--- src/rtl/apb_regbank_slave.sv ---
// ---------------------------------------------------------------------------
// apb_regbank_slave
//   APB completer that terminates setup/access transfers into a small
//   word-addressed register bank, with a fixed number of wait states per
//   transfer so the master's PREADY stall handling sees a real responder.
//
//   Build option:
//     APB_PSLVERR_EN  adds the PSLVERR port; an out-of-range or misaligned
//                     access then completes with PSLVERR=1 and read data
//                     32'hDEAD_BEEF. Without it, such writes are dropped and
//                     such reads return 0.
//
//   Parameters:
//     NUM_REGS     number of 32-bit registers (power of 2, 2..256)
//     BASE_ADDR    byte address of register 0 (aligned to 4*NUM_REGS)
//     WAIT_CYCLES  wait states per transfer (0..15)
//
//   Ports:
//     PCLK      in   bus clock, rising edge
//     PRESET    in   asynchronous reset, active low
//     PSEL      in   slave select
//     PENABLE   in   access phase indicator
//     PWRITE    in   1 = write, 0 = read
//     PRWADDR   in   byte address [31:0]
//     PRWDATA   in   write data [31:0]
//     PRWDATA1  out  read data [31:0], registered
//     PREADY    out  transfer completion, registered
//     PSLVERR   out  error response, registered (APB_PSLVERR_EN only)
// ---------------------------------------------------------------------------

// ---------------------------------------------------------------------------
// apb_regbank_slave_regs
//   Register storage plus address decode. Two decode ports: port a decodes
//   the live bus address (used for zero-wait reads at the setup edge), port b
//   decodes the address latched at setup and also selects the write target.
//
//   Ports:
//     clk_sys   in   clock
//     rst_b     in   asynchronous reset, active low
//     addr_a    in   byte address to decode on port a
//     ok_a      out  addr_a inside the bank and word aligned
//     rdata_a   out  register at addr_a, or BAD_RDATA when not ok_a
//     addr_b    in   byte address to decode on port b
//     ok_b      out  addr_b inside the bank and word aligned
//     rdata_b   out  register at addr_b, or BAD_RDATA when not ok_b
//     wr_en     in   write wr_data to addr_b (ignored when not ok_b)
//     wr_data   in   write data
// ---------------------------------------------------------------------------
module apb_regbank_slave_regs #(
   parameter int          NUM_REGS  = 16,
   parameter logic [31:0] BASE_ADDR = 32'h0000_0000,
   parameter logic [31:0] BAD_RDATA = 32'h0000_0000
) (
   input  logic        clk_sys,
   input  logic        rst_b,
   input  logic [31:0] addr_a,
   output logic        ok_a,
   output logic [31:0] rdata_a,
   input  logic [31:0] addr_b,
   output logic        ok_b,
   output logic [31:0] rdata_b,
   input  logic        wr_en,
   input  logic [31:0] wr_data
);

   localparam int          IDX_W = $clog2(NUM_REGS);
   localparam logic [31:0] SPAN  = 32'(4 * NUM_REGS);

   logic [31:0]      regs [NUM_REGS];

   // 33-bit difference: bit 32 is the borrow, set when the address sits
   // below BASE_ADDR, so no separate lower-bound compare is needed.
   logic [32:0]      diff_a, diff_b;
   logic [IDX_W-1:0] idx_a, idx_b;

   always_comb begin
      diff_a  = {1'b0, addr_a} - {1'b0, BASE_ADDR};
      diff_b  = {1'b0, addr_b} - {1'b0, BASE_ADDR};
      ok_a    = !diff_a[32] && (diff_a[31:0] < SPAN) && (addr_a[1:0] == 2'b00);
      ok_b    = !diff_b[32] && (diff_b[31:0] < SPAN) && (addr_b[1:0] == 2'b00);
      idx_a   = diff_a[IDX_W+1:2];
      idx_b   = diff_b[IDX_W+1:2];
      rdata_a = ok_a ? regs[idx_a] : BAD_RDATA;
      rdata_b = ok_b ? regs[idx_b] : BAD_RDATA;
   end

   always_ff @(posedge clk_sys or negedge rst_b) begin
      if (!rst_b) begin
         for (int i = 0; i < NUM_REGS; i++) regs[i] <= '0;
      end else if (wr_en && ok_b) begin
         regs[idx_b] <= wr_data;
      end
   end

endmodule

// ---------------------------------------------------------------------------
// Transfer FSM
//   state     | meaning
//   ST_IDLE   | waiting for a setup cycle (PSEL=1, PENABLE=0)
//   ST_ACCESS | setup seen; counting wait states, then completing
// ---------------------------------------------------------------------------
module apb_regbank_slave #(
   parameter int          NUM_REGS    = 16,
   parameter logic [31:0] BASE_ADDR   = 32'h0000_0000,
   parameter int          WAIT_CYCLES = 0
) (
   input  logic        PCLK,
   input  logic        PRESET,
   input  logic        PSEL,
   input  logic        PENABLE,
   input  logic        PWRITE,
   input  logic [31:0] PRWADDR,
   input  logic [31:0] PRWDATA,
   output logic [31:0] PRWDATA1,
   output logic        PREADY
`ifdef APB_PSLVERR_EN
   ,
   output logic        PSLVERR
`endif
);

`ifdef APB_PSLVERR_EN
   localparam logic [31:0] BAD_RDATA = 32'hDEAD_BEEF;
`else
   localparam logic [31:0] BAD_RDATA = 32'h0000_0000;
`endif
   localparam logic [3:0] WAIT_LD   = 4'(WAIT_CYCLES);
   localparam logic       ZERO_WAIT = (WAIT_CYCLES == 0);

   typedef enum logic {ST_IDLE, ST_ACCESS} state_t;

   state_t      state;
   logic [3:0]  cnt;
   logic [31:0] lat_addr;
   logic [31:0] lat_data;
   logic        lat_write;

   logic        setup_ok, acc_ok;
   logic [31:0] setup_rd, acc_rd;
   logic        commit;

   // A write lands on the completion edge, from the values latched at setup.
   assign commit = (state == ST_ACCESS) && PSEL && PENABLE && PREADY && lat_write;

   apb_regbank_slave_regs #(
      .NUM_REGS  (NUM_REGS),
      .BASE_ADDR (BASE_ADDR),
      .BAD_RDATA (BAD_RDATA)
   ) u_regs (
      .clk_sys (PCLK),
      .rst_b   (PRESET),
      .addr_a  (PRWADDR),
      .ok_a    (setup_ok),
      .rdata_a (setup_rd),
      .addr_b  (lat_addr),
      .ok_b    (acc_ok),
      .rdata_b (acc_rd),
      .wr_en   (commit),
      .wr_data (lat_data)
   );

   always_ff @(posedge PCLK or negedge PRESET) begin
      if (!PRESET) begin
         state     <= ST_IDLE;
         cnt       <= '0;
         lat_addr  <= '0;
         lat_data  <= '0;
         lat_write <= 1'b0;
         PREADY    <= 1'b0;
         PRWDATA1  <= '0;
`ifdef APB_PSLVERR_EN
         PSLVERR   <= 1'b0;
`endif
      end else begin
         case (state)
            ST_IDLE: begin
               // PENABLE without a preceding setup is not a transfer.
               if (PSEL && !PENABLE) begin
                  lat_addr  <= PRWADDR;
                  lat_data  <= PRWDATA;
                  lat_write <= PWRITE;
                  cnt       <= WAIT_LD;
                  PREADY    <= ZERO_WAIT;
                  state     <= ST_ACCESS;
`ifdef APB_PSLVERR_EN
                  PSLVERR   <= ZERO_WAIT && !setup_ok;
`endif
                  // Zero-wait reads must present data in the first access
                  // cycle, so decode the live address here.
                  if (ZERO_WAIT && !PWRITE) PRWDATA1 <= setup_rd;
               end
            end
            ST_ACCESS: begin
               if (!PSEL) begin
                  // Master abandoned the transfer.
                  PREADY <= 1'b0;
                  cnt    <= '0;
                  state  <= ST_IDLE;
`ifdef APB_PSLVERR_EN
                  PSLVERR <= 1'b0;
`endif
               end else if (PENABLE) begin
                  if (PREADY) begin
                     PREADY <= 1'b0;
                     state  <= ST_IDLE;
`ifdef APB_PSLVERR_EN
                     PSLVERR <= 1'b0;
`endif
                  end else begin
                     cnt <= cnt - 4'd1;
                     if (cnt == 4'd1) begin
                        PREADY <= 1'b1;
`ifdef APB_PSLVERR_EN
                        PSLVERR <= !acc_ok;
`endif
                        if (!lat_write) PRWDATA1 <= acc_rd;
                     end
                  end
               end
            end
            default: state <= ST_IDLE;
         endcase
      end
   end

endmodule

--- config.mk ---
export PLATFORM = ihp-sg13g2
export DESIGN_NAME = apb_regbank_slave
export DESIGN_NICKNAME = d
export VERILOG_FILES = /design/src/rtl/apb_regbank_slave.sv
export SDC_FILE = /design/constraint.sdc
export NUM_CORES = 1
export LEC_CHECK = 0
export BUFFER_PORTS_ARGS = -buffer_cell sg13g2_buf_2
export CAP_MARGIN = 20
export CORE_ASPECT_RATIO = 1.4
export CORE_MARGIN = 20
export CORE_UTILIZATION = 25
export CTS_CLUSTER_SIZE = 4
export DETAILED_ROUTE_END_ITERATION = 10
export PLACE_DENSITY = 0.41
export SLEW_MARGIN = 10
export SYNTH_ARGS = -nofsm -noshare
export SYNTH_HDL_FRONTEND = slang
export SYNTH_SLANG_ARGS = --single-unit
--- constraint.sdc ---
create_clock -name PCLK -period 2.6 [get_ports PCLK]
set_input_delay 0.13 -clock PCLK [delete_from_list [all_inputs] [get_ports PCLK]]
set_output_delay 0.13 -clock PCLK [all_outputs]
set_load 0.005 [all_outputs]
Yosys cells after proc, flatten, opt, wreduce, memory -nomap -nowiden:

Cells that the tools add are included.

* $add $sub $neg: 1
* order comparisons: 5
* eq/ne operators: 10
* mux-type cells: 35
* bitwise gates (word level): 3
* reduce and logical (&&, ||, !) cells: 16

Operators with widths (count)
* bitwise mux 512 bit: 1
* 2-to-1 mux 32 bit: 14
* binary-select mux 32 bit (select 4 bit): 2
* demux 32 bit (select 4 bit): 1
* less-than comparator 32 x 7 -> 1 bit (second input constant): 2
* case mux 32 bit (2 select lines): 1
* 2-to-1 mux 4 bit: 4
* inequality test 2 bit (second input constant): 6
* >= comparator 5 bit (second input constant): 2
* inverter 4 -> 5 bit: 2
* logical AND 1 bit: 9
* 2-to-1 mux 1 bit: 9
* case mux 4 bit (2 select lines): 1
* AND reduction 7 bit: 1
* inequality test 3 bit (second input constant): 2
* less-than comparator 5 x 1 -> 1 bit (second input constant): 1
* == test 4 x 1 -> 1 bit (second input constant): 1
* zero test 2 bit: 2
* case mux 1 bit (2 select lines): 2
* AND reduction 2 bit: 2
* subtractor 4 x 1 -> 4 bit (second input constant): 1
* AND reduction 3 bit: 1
* inequality test 2 x 1 -> 1 bit (second input constant): 1
* zero test 1 bit: 1
* inverter 1 bit: 1

* register bits after elaboration: 615
* bits of input ports: 69
* logic and storage cells: 93

Logic depth before layout (Yosys ltp):

Gate-level depths: netlist of run 1.

* depth after elaboration: 11
* mapped depth: 9
* depth with buffers taken out: 5

By module:

A second synthesis of run 1 with hierarchy kept.

* cells, all modules: 2066
* area, all modules: 58841.6 µm²

By module, submodules not included
* apb_regbank_slave_regs: instances 1, cells an instance 1775, area an instance 50807.4 µm²
* apb_regbank_slave: instances 1, cells an instance 291, area an instance 8034.2 µm²

Least setup slack after synthesis of run 1:

No wires, ideal clock.

* path type: register -> register
* start: register lat_addr[10]
* end: register u_regs.regs[194] (netlist name)
* library setup time: 0.118 ns
* data arrival time: 1.272 ns
* data required time: 2.482 ns
* path slack: 1.210 ns
* cell stages (with the launch flop): 10
* buffers on the path: 4
* period minus slack after synthesis: 1.390 ns
* cell sequence: dfrbpq_1 -> nor4_2 -> nand4_1 -> nor4_2 -> buf_8 -> buf_16 -> nand3_1 -> buf_8 -> buf_16 -> mux2_1

* cells in the longest elaborated chain, start to end: 3

Ends and longest elaborated chain
* from (decl): RTL line 135 `logic [31:0] lat_addr;`
* from (signal assigned): RTL line 167 `lat_addr <= '0;`
* from (signal assigned): RTL line 180 `lat_addr <= PRWADDR;`
* less-than comparator 32 x 7 -> 1 bit: RTL line 80 `ok_b = !diff_b[32] && (diff_b[31:0] < SPAN) && (addr_b[1:0] == 2'b00);`
* logical AND 1 bit: RTL line 80
* logical AND 1 bit: RTL line 90 `end else if (wr_en && ok_b) begin`
* to (signal, indexed assignment): RTL line 91 `regs[idx_b] <= wr_data;`
* to (decl): RTL line 69 `logic [31:0] regs [NUM_REGS];`

No other way between the ends.
A chain may end at the register's enable or synchronous reset.

Worst setup path in the final report of run 1:

* start: register lat_addr[10]
* end: register u_regs.regs[218] (netlist name)

Same word-level chain as after synthesis.

==> metrics.cfg, run 1 <==
[logic_synthesis]
synth_cell_type_count=28
ys_ff_latch=615
synth_cells=2127
synthesis.area_um2=59280
ys_seq_area_share_pct=50.82
synth.avg_cell_area_um2=27.87
ys_warn_count=1
synth_nets=2196

[global_route]
grtUsageTotal_pct=7.031
antenna_found_initial=0
grt_pass1_wl_um=213400
first_global_vias=22560
grt_max_degree=17
grt_overflow=0

[drt]
drc=0
avgViaCountPerCell=7.603
wl_metal2_um=85420
routed_wl_um=151900
metal4WireLength_um=1506
antenna_left=0
wl_per_cell_um=56.26
first_pass_iters=4
vias=20520
route.metal3.wl_um=64920
drt_iter0_markers=981

[finish]
drive_gt1_share_pct=16.52
fill_cells=14730
diodes=0
final_core_util_pct=30.02
nets=2763
area_delta_synth_final_pct=18.92

[timing]
max-slew-margin-rel_pct=74.36
timing.final.crit_share_pct=87.36
tns_ps=0
setup_viol=0
tightest_slew_ps=642.8
hold_ws_ps=213.5
fin_crit_ps=2271
max_freq_mhz=440.3
clock_skew_ps=20.25
drv_fanout=1
rsz0062_at_grt=no
finalMaxSlewViolations=0
finalHoldViolations=0

[worst_setup_path]
crit_chain=nor4_2 > nand4_1 > nor4_2 > buf_1 > buf_1 > nand3_1 > buf_1 > mux2_1
critPathMaxStageDelay_ps=360
cp_data_arrival_time_ps=2560
cp_max_fo=8
critPathSlowestCell=nand3_1
start_kind=flip-flop
crit_path_frequent_cell=buf_1
cp-end-kind=flip-flop
criticalPathCategory=reg -> reg
crit_required_ps=2890

[power]
max-vdd-ir-drop_mv=6.223
leakage_uw=10.87
power_density_nw_per_um2=452.7

[floorplanning]
start_util_pct=25.25
die_x_um=451.5
tap-cell-count=0
die_area_um2=278200
core_area_um2=234800
die_h_um=616.2
num_io_pins=102
fp-row-count=151

[clock_tree]
path_clk_slew_ps=20
cts_setup_buffers=0
insertion_delay_ps=420
numCtsBuffers=203
clock-root-buffer=buf_16
cts_sinks=615
cts_tree=built
clockBufferDepth=4
htree_levels=5

[status]
status=finished with violations
violations=max-fanout violations

[hold_path]
min_path_type=in -> async

[placed_design]
hpwl_um=112100
port_buffers=101
finalWeightedCongestion=0.4649

[run]
max_cap_viol_count=0

-- power by group --
part	internal (uW)	switching [uW]	total [uW]
combinational	1590	1160	2750
clock	11600	4270	15900
sequential	13100	144	13200
-- worst paths after layout --
check,depth (start not counted),slack [ps],end,start
worst min-delay path,2,210,lat_data[19]$_DFFE_PN0P_,PRESET
worst max register to register,8,330,u_regs.regs[218]$_DFFE_PN0P_,lat_addr[10]$_DFFE_PN0P_
max in group asynchronous,5,1670,u_regs.regs[448]$_DFFE_PN0P_,PRESET
worst max-delay path,8,330,u_regs.regs[218]$_DFFE_PN0P_,lat_addr[10]$_DFFE_PN0P_
min in group PCLK,3,260,lat_data[6]$_DFFE_PN0P_,PRWDATA[6]
worst min register to register,2,310,PRWDATA1[22]$_DFFE_PN0P_,PRWDATA1[22]$_DFFE_PN0P_
-- synth_stat cells --
master         count  area [um2]
dfrbpq_1         615       30130
mux2_1           596       10810
mux4_1           288       10970
nor2_1            98       711.2
buf_1             71       515.3
nand4_1           71       772.9
buf_2             66       598.8
nand3_1           59       535.2
nand2_1           48       348.4
buf_4             44       638.7
buf_16            31        1406
buf_8             24       566.1
or2_1             21       190.5
dlygate4sd2_1     20       290.3
nand2b_1          20       181.4
nor4_1            12       130.6
nor3_1            10       90.72
nor4_2             5       108.9
a21oi_1            4       36.29
and2_1             4       36.29
inv_1              4       21.77
nor2b_2            4       50.80
o21ai_1            3       27.22
xor2_1             3       43.55
nor2_2             2       21.77
nor2b_1            2       18.14
a21o_1             1       12.70
nand2_2            1       10.89
-- flip-flops by register name, indices dropped and copies added, names as in the netlist --
signal       count
PREADY           1
PRWDATA1        32
cnt              4
lat_addr        32
lat_data        32
lat_write        1
state            1
u_regs.regs    512
-- cells in the final DEF, fill, tap and decap left out, drive strengths merged --
cell and instances:
nor2 100, a21o 1, nand2b 20, or2 21
mux2 596, nand2 49, o21ai 3, buf 762
nand3 59, nor2b 6, and2 4, xor2 3
nor3 10, dfrbpq 615, mux4 288, a21oi 4
dlygate4sd3 65, nand4 71, inv 5, nor4 17
-- timing repair --
| item | in CTS | in global routing |
|---|---|---|
| gates resized for setup | 0 | 0 |
| hold buffers | 65 | 0 |
| endpoints found under the hold margin | 66 | 0 |
-- kinds of logic (layout without fill, tap and decap cells) --
kind of cell / after synthesis / count (layout) / synth area share, %
AOI/OAI and AO/OA: 8 / 8 / 0.1286
DFF: 615 / 615 / 50.82
xor gates and xnor gates: 3 / 3 / 0.07346
and+or+nand+nor: 357 / 357 / 5.411
buffers and inverters: 260 / 832 / 6.810
muxes: 884 / 884 / 36.75
-- critical path, delay by kind of cell, from the launching register on --
| family | cells | cell delay (ps) |
|---|---|---|
| and+or+nand+nor | 4 | 1100 |
| DFF | 1 | 180 |
| muxes | 1 | 190 |
| buffers and inverters | 3 | 680 |
-- metal layers --
metal	vias to the layer above	global-route usage, %	share of wire (%)
Metal4	2	0.03118	0.99
Metal1	10060	-	-
Metal3	230	10.86	43
Metal5	-	0	0.00066
Metal2	10230	17.87	56
-- area by class of cell --
cell class	count	area, um2	share of cell area (%)
clock inverter	1	5.443	0.007721
multi-input combinational	1252	25110	35.63
inverter	4	21.77	0.03089
clock buffer	209	9480	13.45
timing repair buffer	618	5744	8.149
sequential	615	30130	42.74
-- stage by stage --
| stage | total power [uW] | instance area, um2 | worst slack, ps | cells |
|---|---|---|---|---|
| after CTS | 32040 | 70490 | 185.3 | 2699 |
| after detailed placement | 16030 | 59950 | 253.3 | 2424 |
| after global routing | 32660 | 70490 | 52.62 | 2699 |
| after floorplan | 15320 | 59280 | 1210 | 2127 |
| final | 31910 | 70490 | 328.6 | 2699 |
| after global placement | 16020 | 59950 | 227.8 | 2424 |
No activity file was read; power rests on OpenSTA's default activity.
==> run 2, diff against run 1 <==
--- a/config.mk
+++ b/config.mk
@@ -12,7 +12,6 @@
 export CORE_UTILIZATION = 25
 export CTS_CLUSTER_SIZE = 4
 export DETAILED_ROUTE_END_ITERATION = 10
-export PLACE_DENSITY = 0.41
 export SLEW_MARGIN = 10
 export SYNTH_ARGS = -nofsm -noshare
 export SYNTH_HDL_FRONTEND = slang
==> constraint.sdc (replaced) <==
create_clock -name PCLK -period 2.6 [get_ports PCLK]
set_input_delay 0.13 -clock PCLK [delete_from_list [all_inputs] [get_ports PCLK]]
set_output_delay 0.13 -clock PCLK [all_outputs]
set_load 0.02 [all_outputs]
==> run 2 against run 1 <==
  * The flow still finishes with violations (max-fanout violations)
  * Maximum frequency grew 0.90%
  * Sequential power is essentially flat
  * Cell area shrank 0.46%
  * Sequential share of layout area grew 0.20 points
  * Setup slack gained 20 ps
  * Final cell count shrank 0.59%
  * First-iteration DRC count grew 22%
  * Global-route usage shrank 0.85 points
  * Die area is the same
  * Via count grew 1.3%
  * Non-clock buffer count shrank 16
  * Clock skew grew 0.65 ps
  * Critical endpoint is now u_regs.regs[286]$_DFFE_PN0P_
  * Largest cell class unchanged
  * Largest power group unchanged
==> metrics.cfg, run 2 (same netlist as run 1, synthesis figures left out) <==
[drt]
wl_metal2_um=73810  ; -14%
first_pass_iters=4  ; unchanged
drt_iter0_markers=1200  ; +22%
vias=20800  ; +1.3%
routed_wl_um=134700  ; -11%
antenna_left=0  ; unchanged
metal4WireLength_um=3835  ; +150%
drc=0  ; unchanged
wl_per_cell_um=50.19  ; -11%
route.metal3.wl_um=57000  ; -12%
avgViaCountPerCell=7.751  ; +1.9%

[global_route]
first_global_vias=21860  ; -3.1%
antenna_found_initial=1  ; +1
grt_overflow=0  ; unchanged
grt_pass1_wl_um=193000  ; -9.6%
grt_max_degree=17  ; unchanged
grtUsageTotal_pct=6.182  ; -0.85 points

[run]
max_cap_viol_count=0  ; unchanged

[clock_tree]
clock-root-buffer=buf_16
path_clk_slew_ps=20  ; about the same
hold_buffers=64  ; -1.5%
cts_setup_buffers=0  ; unchanged
insertion_delay_ps=420  ; about the same
cts_tree=built
numCtsBuffers=203  ; unchanged
cts_resized=0  ; unchanged
htree_levels=5  ; unchanged
cts_sinks=615  ; unchanged
clockBufferDepth=4  ; unchanged

[worst_setup_path]
crit_required_ps=2880  ; about the same
cp_data_arrival_time_ps=2530  ; -30 ps
cp-end-kind=flip-flop
r2r_start=lat_addr[10]$_DFFE_PN0P_
criticalPathCategory=reg -> reg
start_kind=flip-flop
cp_max_fo=7  ; -1
crit_start=lat_addr[10]$_DFFE_PN0P_

[floorplanning]
start_util_pct=25.25  ; unchanged
num_io_pins=102  ; unchanged
fp-row-count=151  ; unchanged
die_h_um=616.2  ; unchanged
tap-cell-count=0  ; unchanged
core_area_um2=234800  ; unchanged
die_x_um=451.5  ; unchanged
die_area_um2=278200  ; unchanged

[status]
status=finished with violations
violations=max-fanout violations

[placed_design]
hpwl_um=99030  ; -12%
port_buffers=101  ; unchanged
finalWeightedCongestion=0.4757  ; +2.3%

[power]
power_density_nw_per_um2=452.5  ; about the same
clockPowerShare_pct=49.9  ; about the same
seqPwrFrac_pct=41.7  ; +0.2 points
power_frac_comb_pct=8.4  ; -0.2 points
switching_share_pct=17.14  ; -0.34 points
max-vdd-ir-drop_mv=7.233  ; +16%
leakage_uw=10.91  ; +0.37%
internal_power_uw=26300  ; about the same
power.switching_uw=5442  ; -2.4%

[finish]
final_cell_mix=dfrbpq_1, mux2_1, buf_1
nets=2747  ; -0.58%
largest_reg_flops=512  ; unchanged
final_core_util_pct=29.88  ; -0.14 points
area_delta_synth_final_pct=18.37
top_register=u_regs.regs
drive_gt1_share_pct=15.02  ; -1.5 points
final_common_cell=dfrbpq_1
diodes=0  ; unchanged

[timing]
max-slew-margin-rel_pct=73.07  ; -1.3 points
setup_viol=0  ; unchanged
tns_ps=0  ; unchanged
timing.final.crit_share_pct=86.58  ; -0.78 points
finalMaxSlewViolations=0  ; unchanged
rsz0062_at_grt=no
fin_crit_ps=2251  ; -20.16 ps
drv_fanout=1  ; unchanged
tightest_slew_ps=675.2  ; +32.37 ps
max_freq_mhz=444.2  ; +0.90%
clock_skew_ps=20.90  ; +0.6488 ps
finalHoldViolations=0  ; unchanged

[hold_path]
min_path_type=in -> reg
holdCritStartpoint=PRWADDR[5]

[run 2: cell types whose count changed in the layout (fill, tap and decap cells not counted)]
cell,before,now
dlygate4sd3_1,65,64
buf_4,32,20
buf_2,187,160
buf_8,6,2
buf_1,328,356
[run 2: path summary, 6_finish.rpt]
| path | end | slack (ps) | cells after the start |
|---|---|---|---|
| max | u_regs.regs[286]$_DFFE_PN0P_ | 350 | 7 |
| min | lat_addr[5]$_DFFE_PN0P_ | 90 | 2 |
| max reg2reg | u_regs.regs[286]$_DFFE_PN0P_ | 350 | 7 |
| min reg2reg | PRWDATA1[28]$_DFFE_PN0P_ | 310 | 2 |
| max in group asynchronous | u_regs.regs[103]$_DFFE_PN0P_ | 1590 | 5 |
| min in group asynchronous | PRWDATA1[4]$_DFFE_PN0P_ | 200 | 2 |
[run 2: final cells by class]
class,count,area (um2)
Clock buffer,209,9480
Clock inverter,1,5.443
Fill cell,14620,164600
Inverter,4,21.77
Multi-Input combinational cell,1252,25110
Sequential cell,615,30130
Timing Repair Buffer,602,5418
[run 2: stage by stage]
stage | setup WS [ps] | instances | hold slack [ps] | total power [uW] | cell area [um2]
6_report | 348.8 | 2683 | 91.11 | 31750 | 70170
3_5_place_dp | 300.8 | 2409 | 310.6 | 15920 | 59640
4_1_cts | 275.4 | 2683 | 47.53 | 31760 | 70170
2_1_floorplan | 1210 | 2127 | 227.0 | 15330 | 59280
5_1_grt | 134.3 | 2683 | 40.02 | 32380 | 70170
3_3_place_gp | 287.9 | 2409 | 307.9 | 15910 | 59640
[run 2: power groups by stage]
stage	sequential (uW)	combinational [uW]	clock, uW
after global placement	13300	2580	0
after CTS	13200	2660	15900
after floorplan	13200	2100	0
final	13200	2660	15800
after global routing	13300	2780	16300
after detailed placement	13300	2580	0
[run 2: critical path: stages, from the launching register on]
cell	delay [ps]
dfrbpq_1	180
nor4_2	160
nand4_1	270
nor4_2	440
nand4_1	470
buf_2	270
buf_4	180
mux2_1	160
[run 2: layer usage]
| layer | global-route usage [%] | part of all wire, % | vias up |
|---|---|---|---|
| Metal5 | 0 | 0.0030 | - |
| Metal4 | 0.2123 | 2.8 | 2 |
| Metal3 | 9.353 | 42 | 445 |
| Metal2 | 15.77 | 55 | 10320 |
| Metal1 | - | - | 10030 |
